## config.mk

```make
export PLATFORM = asap7
export DESIGN_NAME = weapon_article_locator
export DESIGN_NICKNAME = d
export VERILOG_FILES = /design/src/rtl/sprite_pkg.sv /design/src/rtl/sprite_window_hit.sv /design/src/rtl/weapon_article_locator.sv
export SDC_FILE = /design/constraint.sdc
export NUM_CORES = 1
export LEC_CHECK = 0
export BUFFER_PORTS_ARGS = -buffer_cell BUFx2_ASAP7_75t_R
export CAP_MARGIN = 25
export CORE_ASPECT_RATIO = 0.8
export CORE_MARGIN = 0.75
export CORE_UTILIZATION = 45
export CORNER = BC
export CTS_BUF_LIST = BUFx2_ASAP7_75t_R BUFx4_ASAP7_75t_R BUFx8_ASAP7_75t_R
export CTS_CLUSTER_DIAMETER = 25
export DETAILED_ROUTE_END_ITERATION = 7
export PLACE_DENSITY = 0.74
export SLEW_MARGIN = 10
export SYNTH_ARGS = -nofsm -noshare
export SYNTH_HDL_FRONTEND = slang
export SYNTH_SLANG_ARGS = --single-unit
```

## constraint.sdc

```tcl
# times in ps, capacitances in fF
create_clock -name clk -period 688 [get_ports clk]
set_input_delay 137.6 -clock clk [delete_from_list [all_inputs] [get_ports clk]]
set_output_delay 137.6 -clock clk [all_outputs]
set_load 2 [all_outputs]
```

## src/rtl/sprite_pkg.sv

```systemverilog
// Shared sprite-locator types: FSM state encoding, default texel scale and
// the widened coordinate width used for overflow-free window arithmetic.
package sprite_pkg;

  typedef enum logic [1:0] {
    ST_IDLE    = 2'd0,
    ST_FALLING = 2'd1,
    ST_RESTING = 2'd2
  } state_t;

  localparam int SCALE_LOG2_DEF = 2;
  localparam int COORD_W        = 11;

endpackage

```

## src/rtl/sprite_window_hit.sv

```systemverilog
// Combinational beam-vs-sprite-window compare. Bounds are evaluated at
// COORD_W bits so a window near the screen edge cannot wrap.
module sprite_window_hit
  import sprite_pkg::*;
#(
  parameter int SPR_W      = 30,
  parameter int SPR_H      = 7,
  parameter int SCALE_LOG2 = SCALE_LOG2_DEF
) (
  input  logic [9:0] pos_x,
  input  logic [9:0] pos_y,
  input  logic [9:0] hc,
  input  logic [9:0] vc,
  output logic       hit,
  output logic [9:0] loc_x,
  output logic [9:0] loc_y
);

  localparam logic [COORD_W-1:0] WIN_W = COORD_W'(SPR_W << SCALE_LOG2);
  localparam logic [COORD_W-1:0] WIN_H = COORD_W'(SPR_H << SCALE_LOG2);

  logic [COORD_W-1:0] hc_w_s;
  logic [COORD_W-1:0] vc_w_s;
  logic [COORD_W-1:0] x_lo_s;
  logic [COORD_W-1:0] y_lo_s;
  logic [COORD_W-1:0] x_hi_s;
  logic [COORD_W-1:0] y_hi_s;
  logic               in_x_s;
  logic               in_y_s;

  // Half-open window test on both axes plus sprite-local offsets.
  always_comb begin
    hc_w_s = COORD_W'(hc);
    vc_w_s = COORD_W'(vc);
    x_lo_s = COORD_W'(pos_x);
    y_lo_s = COORD_W'(pos_y);
    x_hi_s = x_lo_s + WIN_W;
    y_hi_s = y_lo_s + WIN_H;
    in_x_s = (hc_w_s >= x_lo_s) && (hc_w_s < x_hi_s);
    in_y_s = (vc_w_s >= y_lo_s) && (vc_w_s < y_hi_s);
    hit    = in_x_s && in_y_s;
    loc_x  = hc - pos_x;
    loc_y  = vc - pos_y;
  end

endmodule

```

## src/rtl/weapon_article_locator.sv

```systemverilog
// Dropped-weapon sprite locator: hidden/falling/resting lifecycle plus a
// registered beam hit test. Optional expiry blink: WEAPON_ARTICLE_BLINK_EN.
module weapon_article_locator
  import sprite_pkg::*;
#(
  parameter int SPR_W      = 30,
  parameter int SPR_H      = 7,
  parameter int SCALE_LOG2 = SCALE_LOG2_DEF,
  parameter int H_ACTIVE   = 640,
  parameter int FLOOR_Y    = 440,
  parameter int DROP_STEP  = 4,
  parameter int LIFETIME   = 600
) (
  input  logic       clk,
  input  logic       rst_n,
  input  logic [9:0] hc,
  input  logic [9:0] vc,
  input  logic       frame_tick,
  input  logic       spawn,
  input  logic [9:0] spawn_x,
  input  logic [9:0] spawn_y,
  input  logic       collect,
  output logic       is_in_pixel,
  output logic [9:0] loc_hc,
  output logic [9:0] loc_vc,
  output logic       active,
  output logic [9:0] pos_x,
  output logic [9:0] pos_y
);

  localparam logic [9:0]         X_MAX   = 10'(H_ACTIVE - (SPR_W << SCALE_LOG2));
  localparam logic [9:0]         FLOOR   = 10'(FLOOR_Y);
  localparam logic [COORD_W-1:0] FLOOR_W = COORD_W'(FLOOR_Y);
  localparam logic [COORD_W-1:0] STEP_W  = COORD_W'(DROP_STEP);

  state_t             state_r;
  logic [9:0]         pos_x_r;
  logic [9:0]         pos_y_r;
  logic               is_in_pixel_r;
  logic [9:0]         loc_hc_r;
  logic [9:0]         loc_vc_r;

  logic [9:0]         spawn_x_cl_s;
  logic [9:0]         spawn_y_cl_s;
  logic [COORD_W-1:0] fall_sum_s;
  logic               hit_s;
  logic [9:0]         hit_x_s;
  logic [9:0]         hit_y_s;
  logic               expire_s;
  logic               mask_s;
  logic               live_hit_s;

  sprite_window_hit #(
    .SPR_W      (SPR_W),
    .SPR_H      (SPR_H),
    .SCALE_LOG2 (SCALE_LOG2)
  ) u_hit (
    .pos_x (pos_x_r),
    .pos_y (pos_y_r),
    .hc    (hc),
    .vc    (vc),
    .hit   (hit_s),
    .loc_x (hit_x_s),
    .loc_y (hit_y_s)
  );

`ifdef WEAPON_ARTICLE_BLINK_EN
  localparam logic [9:0] BLINK_START = 10'(LIFETIME - 64);
  localparam logic [9:0] LAST_FRAME  = 10'(LIFETIME - 1);

  logic [9:0] cnt_r;

  // Resting-frame counter; zero whenever not resting, so it is clear on entry.
  always_ff @(posedge clk or negedge rst_n) begin
    if (!rst_n) begin
      cnt_r <= 10'd0;
    end else if (spawn || (state_r != ST_RESTING)) begin
      cnt_r <= 10'd0;
    end else if (frame_tick) begin
      cnt_r <= cnt_r + 10'd1;
    end else begin
      cnt_r <= cnt_r;
    end
  end

  // Expiry and the late-life 8-frame blink.
  always_comb begin
    expire_s = (state_r == ST_RESTING) && (cnt_r == LAST_FRAME);
    mask_s   = (state_r == ST_RESTING) && (cnt_r >= BLINK_START) && cnt_r[3];
  end
`else
  // Without the lifetime feature the article never expires or blinks.
  always_comb begin
    expire_s = 1'b0;
    mask_s   = 1'b0;
  end
`endif

  // Spawn clamping and the widened falling step.
  always_comb begin
    if (spawn_x > X_MAX) begin
      spawn_x_cl_s = X_MAX;
    end else begin
      spawn_x_cl_s = spawn_x;
    end
    if (spawn_y > FLOOR) begin
      spawn_y_cl_s = FLOOR;
    end else begin
      spawn_y_cl_s = spawn_y;
    end
    fall_sum_s = COORD_W'(pos_y_r) + STEP_W;
    live_hit_s = hit_s && (state_r != ST_IDLE) && !mask_s;
  end

  // Lifecycle FSM; spawn beats collect, collect beats frame motion.
  always_ff @(posedge clk or negedge rst_n) begin
    if (!rst_n) begin
      state_r <= ST_IDLE;
      pos_x_r <= 10'd0;
      pos_y_r <= 10'd0;
    end else if (spawn) begin
      pos_x_r <= spawn_x_cl_s;
      pos_y_r <= spawn_y_cl_s;
      state_r <= (spawn_y_cl_s == FLOOR) ? ST_RESTING : ST_FALLING;
    end else if (collect) begin
      state_r <= ST_IDLE;
    end else if (frame_tick) begin
      case (state_r)
        ST_FALLING: begin
          if (fall_sum_s >= FLOOR_W) begin
            pos_y_r <= FLOOR;
            state_r <= ST_RESTING;
          end else begin
            pos_y_r <= fall_sum_s[9:0];
          end
        end
        ST_RESTING: begin
          if (expire_s) begin
            state_r <= ST_IDLE;
          end
        end
        default: begin
          state_r <= state_r;
        end
      endcase
    end
  end

  // One-cycle registered hit outputs; offsets are zeroed outside the sprite.
  always_ff @(posedge clk or negedge rst_n) begin
    if (!rst_n) begin
      is_in_pixel_r <= 1'b0;
      loc_hc_r      <= 10'd0;
      loc_vc_r      <= 10'd0;
    end else begin
      is_in_pixel_r <= live_hit_s;
      loc_hc_r      <= live_hit_s ? hit_x_s : 10'd0;
      loc_vc_r      <= live_hit_s ? hit_y_s : 10'd0;
    end
  end

  assign is_in_pixel = is_in_pixel_r;
  assign loc_hc      = loc_hc_r;
  assign loc_vc      = loc_vc_r;
  assign active      = (state_r != ST_IDLE);
  assign pos_x       = pos_x_r;
  assign pos_y       = pos_y_r;

endmodule
```

Yosys cells after proc, flatten, opt, wreduce, memory -nomap -nowiden
Cells that the tools add are included.
Widths: inputs -> output; s select.
- $add $sub $neg: 5
- $mul: 0
- divide/modulo/power cells: 0
- magnitude comparators: 7
- equal/unequal tests: 3
- shift-type cells: 0
- multiplexer cells: 15
- bitwise gates (word level): 0
- reduce and logical (&&, ||, !) cells: 12
- operator list (cell ; count):
    $mux 10 ; 9
    $lt 10x11->1 ; 2
    $ge 10x10->1 ; 2
    $sub 10x10->10 ; 2
    $mux 2 ; 6
    $add 10x3->11 const B ; 1
    $add 10x5->11 const B ; 1
    $add 10x7->11 const B ; 1
    $ge 11x9->1 const B ; 1
    $eq 10x9->1 const B ; 1
    $gt 10x10->1 const B ; 1
    $gt 10x9->1 const B ; 1
    $reduce_bool 3->1 ; 3
    $reduce_and 3->1 ; 2
    $reduce_bool 2->1 ; 3
    $logic_and 1x1->1 ; 4
    $eq 2x1->1 const B ; 1
    $ne 2x2->1 const B ; 1
- flip-flop bits (word level): 43
- latch bits: 0
- memory bits (writable): 0
- bits in read-only memories: 0
- output and inout bits: 42
- logic and storage cells: 48
- memories: 0

Logic depth before layout (Yosys ltp)
Gate-level depths: netlist (run 1).
- depth after elaboration: 7
- depth in mapped cells: 10
- gate-level depth less buffers: 9

Hierarchy
Synthesis (run 1) repeated with hierarchy kept, for this count alone.
- cell total of the unflattened synthesis: 421
- area total of the unflattened synthesis: 52.852 µm²
- modules (own cells, without submodules) (module ; times used ; cells an instance ; area each (µm²)):
    weapon_article_locator ; 1 ; 194 ; 28.737
    sprite_window_hit ; 1 ; 227 ; 24.115

Worst setup path before layout (run 1)
No wires, ideal clock.
- path type: input port to flip-flop
- start point: in hc[0]
- end point: reg loc_hc_r[0] (netlist: loc_hc[0])
- library setup time: 14.7 ps
- data arrival time: 322.0 ps
- setup slack: 351.3 ps
- cell stages on the path: 10
- buffers on the path: 1
- cells stage by stage: NOR2x1 FAx1 MAJx2 MAJx2 AO32x1 AO21x1 OA211x2 AND3x4 BUFx12f AND3x4
- cells in the longest elaborated chain, start to end: 5
- elaborated cells on any way between the ends: 7
- classes of those cells: add/sub: 1; order compare: 2; mux: 1; reduce/logical: 3
- RTL lines (what ; RTL line ; source):
    from (decl) ; weapon_article_locator.sv:16 ; input logic [9:0] hc,
    $lt 10x11->1 or $ge 10x10->1 (tied branches) ; sprite_window_hit.sv:39 ; in_x_s = (hc_w_s >= x_lo_s) && (hc_w_s < x_hi_s);
    $logic_and 1x1->1 ; sprite_window_hit.sv:39 ;
    $logic_and 1x1->1 ; sprite_window_hit.sv:41 ; hit = in_x_s && in_y_s;
    $logic_and 1x1->1 ; weapon_article_locator.sv:112 ; live_hit_s = hit_s && (state_r != ST_IDLE) && !mask_s;
    $mux 10 (*) ; weapon_article_locator.sv:157 ; loc_hc_r <= live_hit_s ? hit_x_s : 10'd0;
    to (signal assigned) ; weapon_article_locator.sv:157 ;
    to (decl) ; weapon_article_locator.sv:40 ; logic [9:0] loc_hc_r;
Mark *: on every way between the ends. The rest lies on a longest branch, timed or not.
A chain may end at the register's enable or synchronous reset.

Final worst setup path (run 1)
Ends and elaborated chain as after synthesis.

==> results of run 1 <==
per-stage QoR:
stage | setup WS [ps] | util
floorplan | 351 | -
global placement | 331 | 0.535
detailed placement | 327 | 0.535
CTS | 370 | 0.544
global route | 366 | 0.544
finish | 369 | 0.544
critical path, delay by kind of cell:
family,cells,cell delay (ps)
AOI/OAI and AO/OA,3,58
adders and majority gates,3,67
buffers and inverters,1,15
and+or+nand+nor,3,65
metal layers:
metal,share of wire,up-vias,GRT usage
M7,0,-,0
M6,0,0,0
M5,0.063,0,0.0350
M4,0.088,65,0.0245
M3,0.46,205,0.152
M2,0.39,1789,0.180
M1,-,1293,-
flip-flops by register name (all words and copies together) (netlist names):
name / cells
is_in_pixel: 1
loc_hc: 7
loc_vc: 5
pos_x: 10
pos_y: 9
state_r: 2
how the worst min path moves through the flow:
stage,to,slack (ps),cells after the start
4_1_cts,pos_x[9]$_DFFE_PN0P_,50,1
6_report,pos_x[9]$_DFFE_PN0P_,49,1
3_5_place_dp,pos_x[9]$_DFFE_PN0P_,50,1
2_1_floorplan,pos_x[9]$_DFFE_PN0P_,46,1
5_1_grt,pos_x[9]$_DFFE_PN0P_,51,1
3_3_place_gp,pos_x[9]$_DFFE_PN0P_,48,1
area by class of cell:
| type | instances | share of cell area |
|---|---|---|
| tap | 64 | 0.0359 |
| clock inverter | 1 | 0.00112 |
| sequential | 34 | 0.248 |
| inverter | 48 | 0.0404 |
| timing repair buffer | 77 | 0.108 |
| tie | 43 | 0.0362 |
| multi-input combinational | 223 | 0.516 |
| clock buffer | 7 | 0.0146 |
power by group through the flow:
| stage | clock (mW) | combinational (mW) | sequential [mW] |
|---|---|---|---|
| global route | 0.0558 | 0.146 | 0.0858 |
| finish | 0.0520 | 0.140 | 0.0847 |
| CTS | 0.0528 | 0.141 | 0.0847 |
| detailed placement | 0 | 0.140 | 0.0861 |
| floorplan | 0 | 0.133 | 0.0731 |
| global placement | 0 | 0.139 | 0.0858 |
cell usage in the layout, fill, tap and decap left out, types with 5 or more instances in the layout:
cell	instances
BUFx2	78
INVx1	48
DFFASRHQNx1	34
TIEHIx1	34
AO21x1	27
AND3x1	16
XNOR2x2	16
OA21x2	15
MAJx2	14
AO22x1	11
OAI21x1	11
NAND2x1	10
OA211x2	10
XOR2x2	10
AND3x4	10
TIELOx1	9
OR2x2	8
OR3x1	8
NOR2x1	6
AND2x2	6
AOI22x1	6
AOI21x1	6
OR4x1	5
BUFx4	5
kinds of logic (layout without fill, tap and decap cells):
family | after synthesis | count (layout) | synth area share
flip-flops | 34 | 34 | 0.290
adder cells (fa/ha/maj) | 16 | 16 | 0.0505
AND/OR/NAND/NOR | 82 | 82 | 0.204
buffers and inverters | 76 | 133 | 0.105
XOR/XNOR | 26 | 26 | 0.0937
other | 2 | 43 | 0.00197
AO/OA/AOI/OAI | 99 | 99 | 0.255
==> reports/qor.csv, run 1 <==
stage,metric,value,unit
final_layout,post-route cell area,52.0,sq um
timing,Max Fclk,3140,MHz
placed_design,number of I/O port buffers,77,
die,initial core utilization,0.465,
setup_path,CP peak stage delay,30,ps
clocking,TritonCTS clock tree,built,
setup_path,worst setup path startpoint,hc[0],
clocking,H-tree lvl count,2,
route,drt pass-1 iters,3,
die,core area,95.6,sq um
die,I/O pins,87,
synth,Cells after Synth,335,
power_and_ir_drop,switching power,109,uW
timing,Setup-failing EPs final,0,
timing,post-layout min period,319,ps
setup_path,CP endpoint,loc_hc[0]$_DFF_PN0_,
synth,dominant synthesized flop cell,DFFASRHQNx1,
clocking,Worst-Skew Late Latency,42,ps
timing,Fin Setup TNS,0,ps
clocking,post-CTS sizing,0,
global_route,pin count of the biggest net entering global routing,35,
clocking,total CTS buffers,5,
final_layout,final cell count without fillers,497,
global_route,"Remaining Overflow, GRT",0,
setup_path,R2R setup slack,396,ps
setup_path,CP max FO,12,
setup_path,"slowest stage cell, crit path",AND3x4,
route,WL M2,331,microns
setup_path,Worst Path Required,716,ps
die,Die X,12.6,microns
clocking,clock tree buffer depth,2,
route,Via-to-Cell Ratio,6.74,
synth,ys async rst share,1.00,
setup_path,R2R Path Start,pos_y[3]$_DFFE_PN0P_,
die,Core Rows,32,
setup_path,Critical Path End Type,flip-flop,
setup_path,Critical R2R Capture,loc_hc[5]$_DFF_PN0_,
power_and_ir_drop,Pint,167,uW
power_and_ir_drop,worst vdd ir,1.52,mV
final_layout,nets@finish,479,
synth,Synth Register Bits,34,
final_layout,layout cell share with drive strength beyond 1,0.427,
synth,Post-synth top cells,"48 x INVx1, 34 x DFFASRHQNx1, 27 x AO21x1",
final_layout,fill count,532,
synth,post-synthesis sequential area ratio,0.290,
route,1st-iter DRT viols,75,
die,Die Y-Extent,10.4,microns
power_and_ir_drop,switching part of the total power,0.395,
global_route,global-route wire length before repair,1400,microns
setup_path,crit-path cells,BUFx2 -> NOR2x1 -> FAx1 -> MAJx2 -> MAJx2 -> AO32x1 -> AO21x1 -> OA211x2 -> AND3x4 -> AND3x4,
power_and_ir_drop,Gate power share,0.506,
global_route,GRT Util Overall,0.0798,
final_layout,area grow syn2layout,16.9,%
power_and_ir_drop,Pwr Total,277,uW
global_route,vias in the first global route,3232,
synth,syn_area_per_cell,0.133,sq um
power_and_ir_drop,Power Dens Cells,5320,nW/um^2
placed_design,Placement Cell Area,51.2,sq um
synth,Yosys warnings,1,
timing,unrepaired setup endpoints after global routing,false,
route,DRT Wirelength,855,microns
synth,synthesized cell area,44.5,sq um
setup_path,startpoint types,primary input,
route,M3 Routed Length,393,microns
power_and_ir_drop,leakage power,28.8,nW
timing,final worst-path cycle share,0.463,
synth,post-synth top area cell,DFFASRHQNx1,
power_and_ir_drop,Flop pwr share,0.306,
timing,Slew headroom,0.615,
route,# DRC,0,
placed_design,dpl cells,489,
clocking,CTS hold repair buffers,0,
power_and_ir_drop,clock power share,0.188,
route,Vias,3352,
synth,most frequent cell after synthesis,INVx1,
clocking,"Clk pin slew, worst setup/hold paths",16,ps
placed_design,gpl congestion,0.573,
clocking,total clock sinks,34,
timing,actual slew at the worst max-slew pin,123,ps
route,post-route ant nets,0,
synth,top post-synthesis cells by area,"DFFASRHQNx1 29%, XNOR2x2 5.8%, AO21x1 5.3%",
route,DR WL/cell,1.72,microns
timing,clk_skew,2.28,ps
hold_path,Hold Path Class,reg -> reg,
timing,Final Max Tran Viols,0,
final_layout,multi-input combinational cell area,26.8,sq um
die,Total Die Area,131,sq um
synth,Synth cell types,43,
run,Max-cap violations,0,
synth,Synth top area share,0.290,
final_layout,sequential cell area,12.9,sq um
setup_path,Reg2Reg Depth,7,
clocking,CTS root buffer,BUFx4,
outcome,outcome,"finished, final reports clean",
timing,Hold Fails Final Rpt,0,
timing,worst hold slack,49.5,ps
setup_path,WS Path Type,in -> reg,
route,DR WL M4,75,microns
setup_path,Arrival @ worst endpoint,346,ps
final_layout,# diodes,0,
clocking,Post-CTS Setup Inserts,0,
hold_path,Hold Path Origin,pos_x[9]$_DFFE_PN0P_,
placed_design,DP HPWL,692,microns
No activity file was read; power rests on OpenSTA's default activity.
==> inputs of run 2 (changes only) <==
Clock period 688 ps to 305 ps, I/O delays scaled along.
==> run 2 against run 1 <==
Compared with the run above:
- wire length grew 0.35%
- cell count up 1.4%
- count of clock-buffer cells in the layout is the same
- largest power group unchanged
- flip-flop and latch count is the same
- first-iteration DRC count shrank 25%
- sequential power up 110%
- critical endpoint is now loc_vc[2]$_DFF_PN0_
- core utilization grew 0.64 points
- power rose by 130%
- largest cell class unchanged
==> reports/qor.csv, run 2 (synthesized netlist as in run 1, its figures left out) <==
stage,metric,value,unit,change
timing,final worst setup slack,40.2,ps,-329 ps
clocking,TritonCTS clock tree,built,,
final_layout,final cell count without fillers,504,,+1.4%
setup_path,critical path depth,9,,-1
setup_path,crit-path cells,NOR2x1 -> FAx1 -> MAJx2 -> MAJx2 -> AO32x1 -> AO21x1 -> OA211x2 -> AND3x4 -> AND3x4,,
global_route,global-route wire length before repair,1400,microns,-0.29%
timing,worst hold slack,30.8,ps,-18.7 ps
timing,final worst-path cycle share,0.868,,
final_layout,area grow syn2layout,18.3,%,
clocking,clock tree buffer depth,2,,unchanged
setup_path,WP buf/inv,0,,-1
global_route,"Remaining Overflow, GRT",0,,unchanged
placed_design,DP HPWL,713,microns,+3.2%
timing,unrepaired setup endpoints after global routing,false,,
setup_path,CP peak stage delay,56,ps,+26 ps
clocking,Post-CTS Setup Inserts,0,,unchanged
outcome,outcome,"finished, final reports clean",,
route,DRT Wirelength,858,microns,+0.35%
route,drt pass-1 iters,3,,unchanged
die,Total Die Area,131,sq um,unchanged
final_layout,Largest register FFs,10,,unchanged
final_layout,# diodes,0,,unchanged
final_layout,"commonest cells after routing, fill and taps aside","78 x BUFx2, 48 x INVx1, 34 x DFFASRHQNx1, 34 x TIEHIx1, 27 x AO21x1",,
placed_design,Placement Cell Area,51.8,sq um,+1.2%
global_route,vias in the first global route,3221,,-0.34%
timing,Hold Fails Final Rpt,0,,unchanged
setup_path,Worst path top cell family by delay,simple AND/OR/NAND/NOR gates,,
setup_path,Arrival @ worst endpoint,294,ps,-53 ps
die,Die X,12.6,microns,unchanged
clocking,post-CTS sizing,0,,unchanged
clocking,CTS root buffer,BUFx4,,
setup_path,Reg2Reg Depth,9,,+2
power_and_ir_drop,Power Dens Cells,12000,nW/um^2,+130%
timing,Slew headroom,0.630,,+0.0151
placed_design,Place WS,21.8,ps,-305 ps
final_layout,"commonest non-fill, non-tap cell in the layout",BUFx2,,
die,core area,95.6,sq um,unchanged
route,Via-to-Cell Ratio,6.59,,-2.4%
run,Max-cap violations,0,,unchanged
setup_path,WS Path Type,reg -> reg,,
placed_design,gpl congestion,0.554,,-3.3%
die,initial core utilization,0.465,,unchanged
route,1st-iter DRT viols,56,,-25%
setup_path,startpoint types,flip-flop,,
timing,post-layout min period,265,ps,
hold_path,Hold Path Stages,2,,+1
timing,clk_skew,1.75,ps,-0.528 ps
final_layout,layout cell share with drive strength beyond 1,0.436,,+0.00911
timing,Fin Setup TNS,0,ps,unchanged
route,# DRC,0,,unchanged
setup_path,CP max FO,12,,unchanged
placed_design,dpl cells,496,,+1.4%
power_and_ir_drop,leakage power,29.3,nW,+1.9%
timing,actual slew at the worst max-slew pin,118,ps,-4.82 ps
setup_path,"slowest stage cell, crit path",DFFASRHQNx1,,
setup_path,Worst Path Required,334,ps,-382 ps
hold_path,Hold Path Class,in -> reg,,
global_route,GRT Util Overall,0.0794,,-0.000435
timing,Setup-failing EPs final,0,,unchanged
route,Vias,3319,,-0.98%
clocking,CTS hold repair buffers,0,,unchanged
die,I/O pins,87,,unchanged
placed_design,number of I/O port buffers,77,,unchanged
power_and_ir_drop,Pwr Total,633,uW,+130%
clocking,H-tree lvl count,2,,unchanged
setup_path,Critical Path End Type,flip-flop,,
route,post-route ant nets,0,,unchanged
die,Die Y-Extent,10.4,microns,unchanged
final_layout,nets@finish,486,,+1.5%
final_layout,post-route cell area,52.6,sq um,+1.2%
route,DR WL/cell,1.70,microns,-1.0%
timing,Max Fclk,3780,MHz,
timing,Final Max Tran Viols,0,,unchanged
power_and_ir_drop,worst vdd ir,3.52,mV,+130%
global_route,pin count of the biggest net entering global routing,35,,unchanged
clocking,Worst-Skew Late Latency,41,ps,about the same
final_layout,Post-Route Utilization,0.550,,+0.00640
clocking,total CTS buffers,5,,unchanged
die,Core Rows,32,,unchanged
clocking,"Clk pin slew, worst setup/hold paths",16,ps,about the same
clocking,total clock sinks,34,,unchanged
[run 2: cell count changes in the layout (fill, tap and decap cells not counted)]
cell   before  now
BUFx3       0    7
[run 2: routing by layer]
metal	up-vias	global-route usage	routed length, microns
M4	67	0.0242	64
M6	0	0	0
M7	-	0	0
M2	1767	0.182	336
M5	0	0.0340	54
M3	178	0.149	402
M1	1307	-	-
[run 2: cell type report]
cell class | instances | area (sq um)
Clock inverter | 1 | 0.0583
Timing Repair Buffer | 84 | 6.23
Inverter | 48 | 2.10
Sequential cell | 34 | 12.9
Tap cell | 64 | 1.87
Clock buffer | 7 | 0.758
Multi-Input combinational cell | 223 | 26.8
Fill cell | 539 | 43.0
Tie cell | 43 | 1.88
[run 2: report_power, final]
| part | total [mW] | internal (mW) | switching (mW) | leakage (nW) |
|---|---|---|---|---|
| Clock | 0.117 | 0.0591 | 0.0583 | 0.609 |
| Combinational | 0.336 | 0.178 | 0.158 | 25.0 |
| Sequential | 0.179 | 0.147 | 0.0321 | 3.75 |
[run 2: path summary, 6_finish.rpt]
check / from / endpoint / slack [ps]
max: pos_x[0]$_DFFE_PN0P_ / loc_vc[2]$_DFF_PN0_ / 40
min: spawn_x[2] / pos_x[2]$_DFFE_PN0P_ / 31
max reg2reg: pos_x[0]$_DFFE_PN0P_ / loc_vc[2]$_DFF_PN0_ / 40
min reg2reg: pos_x[9]$_DFFE_PN0P_ / pos_x[9]$_DFFE_PN0P_ / 50
max in group asynchronous: rst_n / loc_vc[4]$_DFF_PN0_ / 244
min in group asynchronous: rst_n / pos_x[9]$_DFFE_PN0P_ / 35
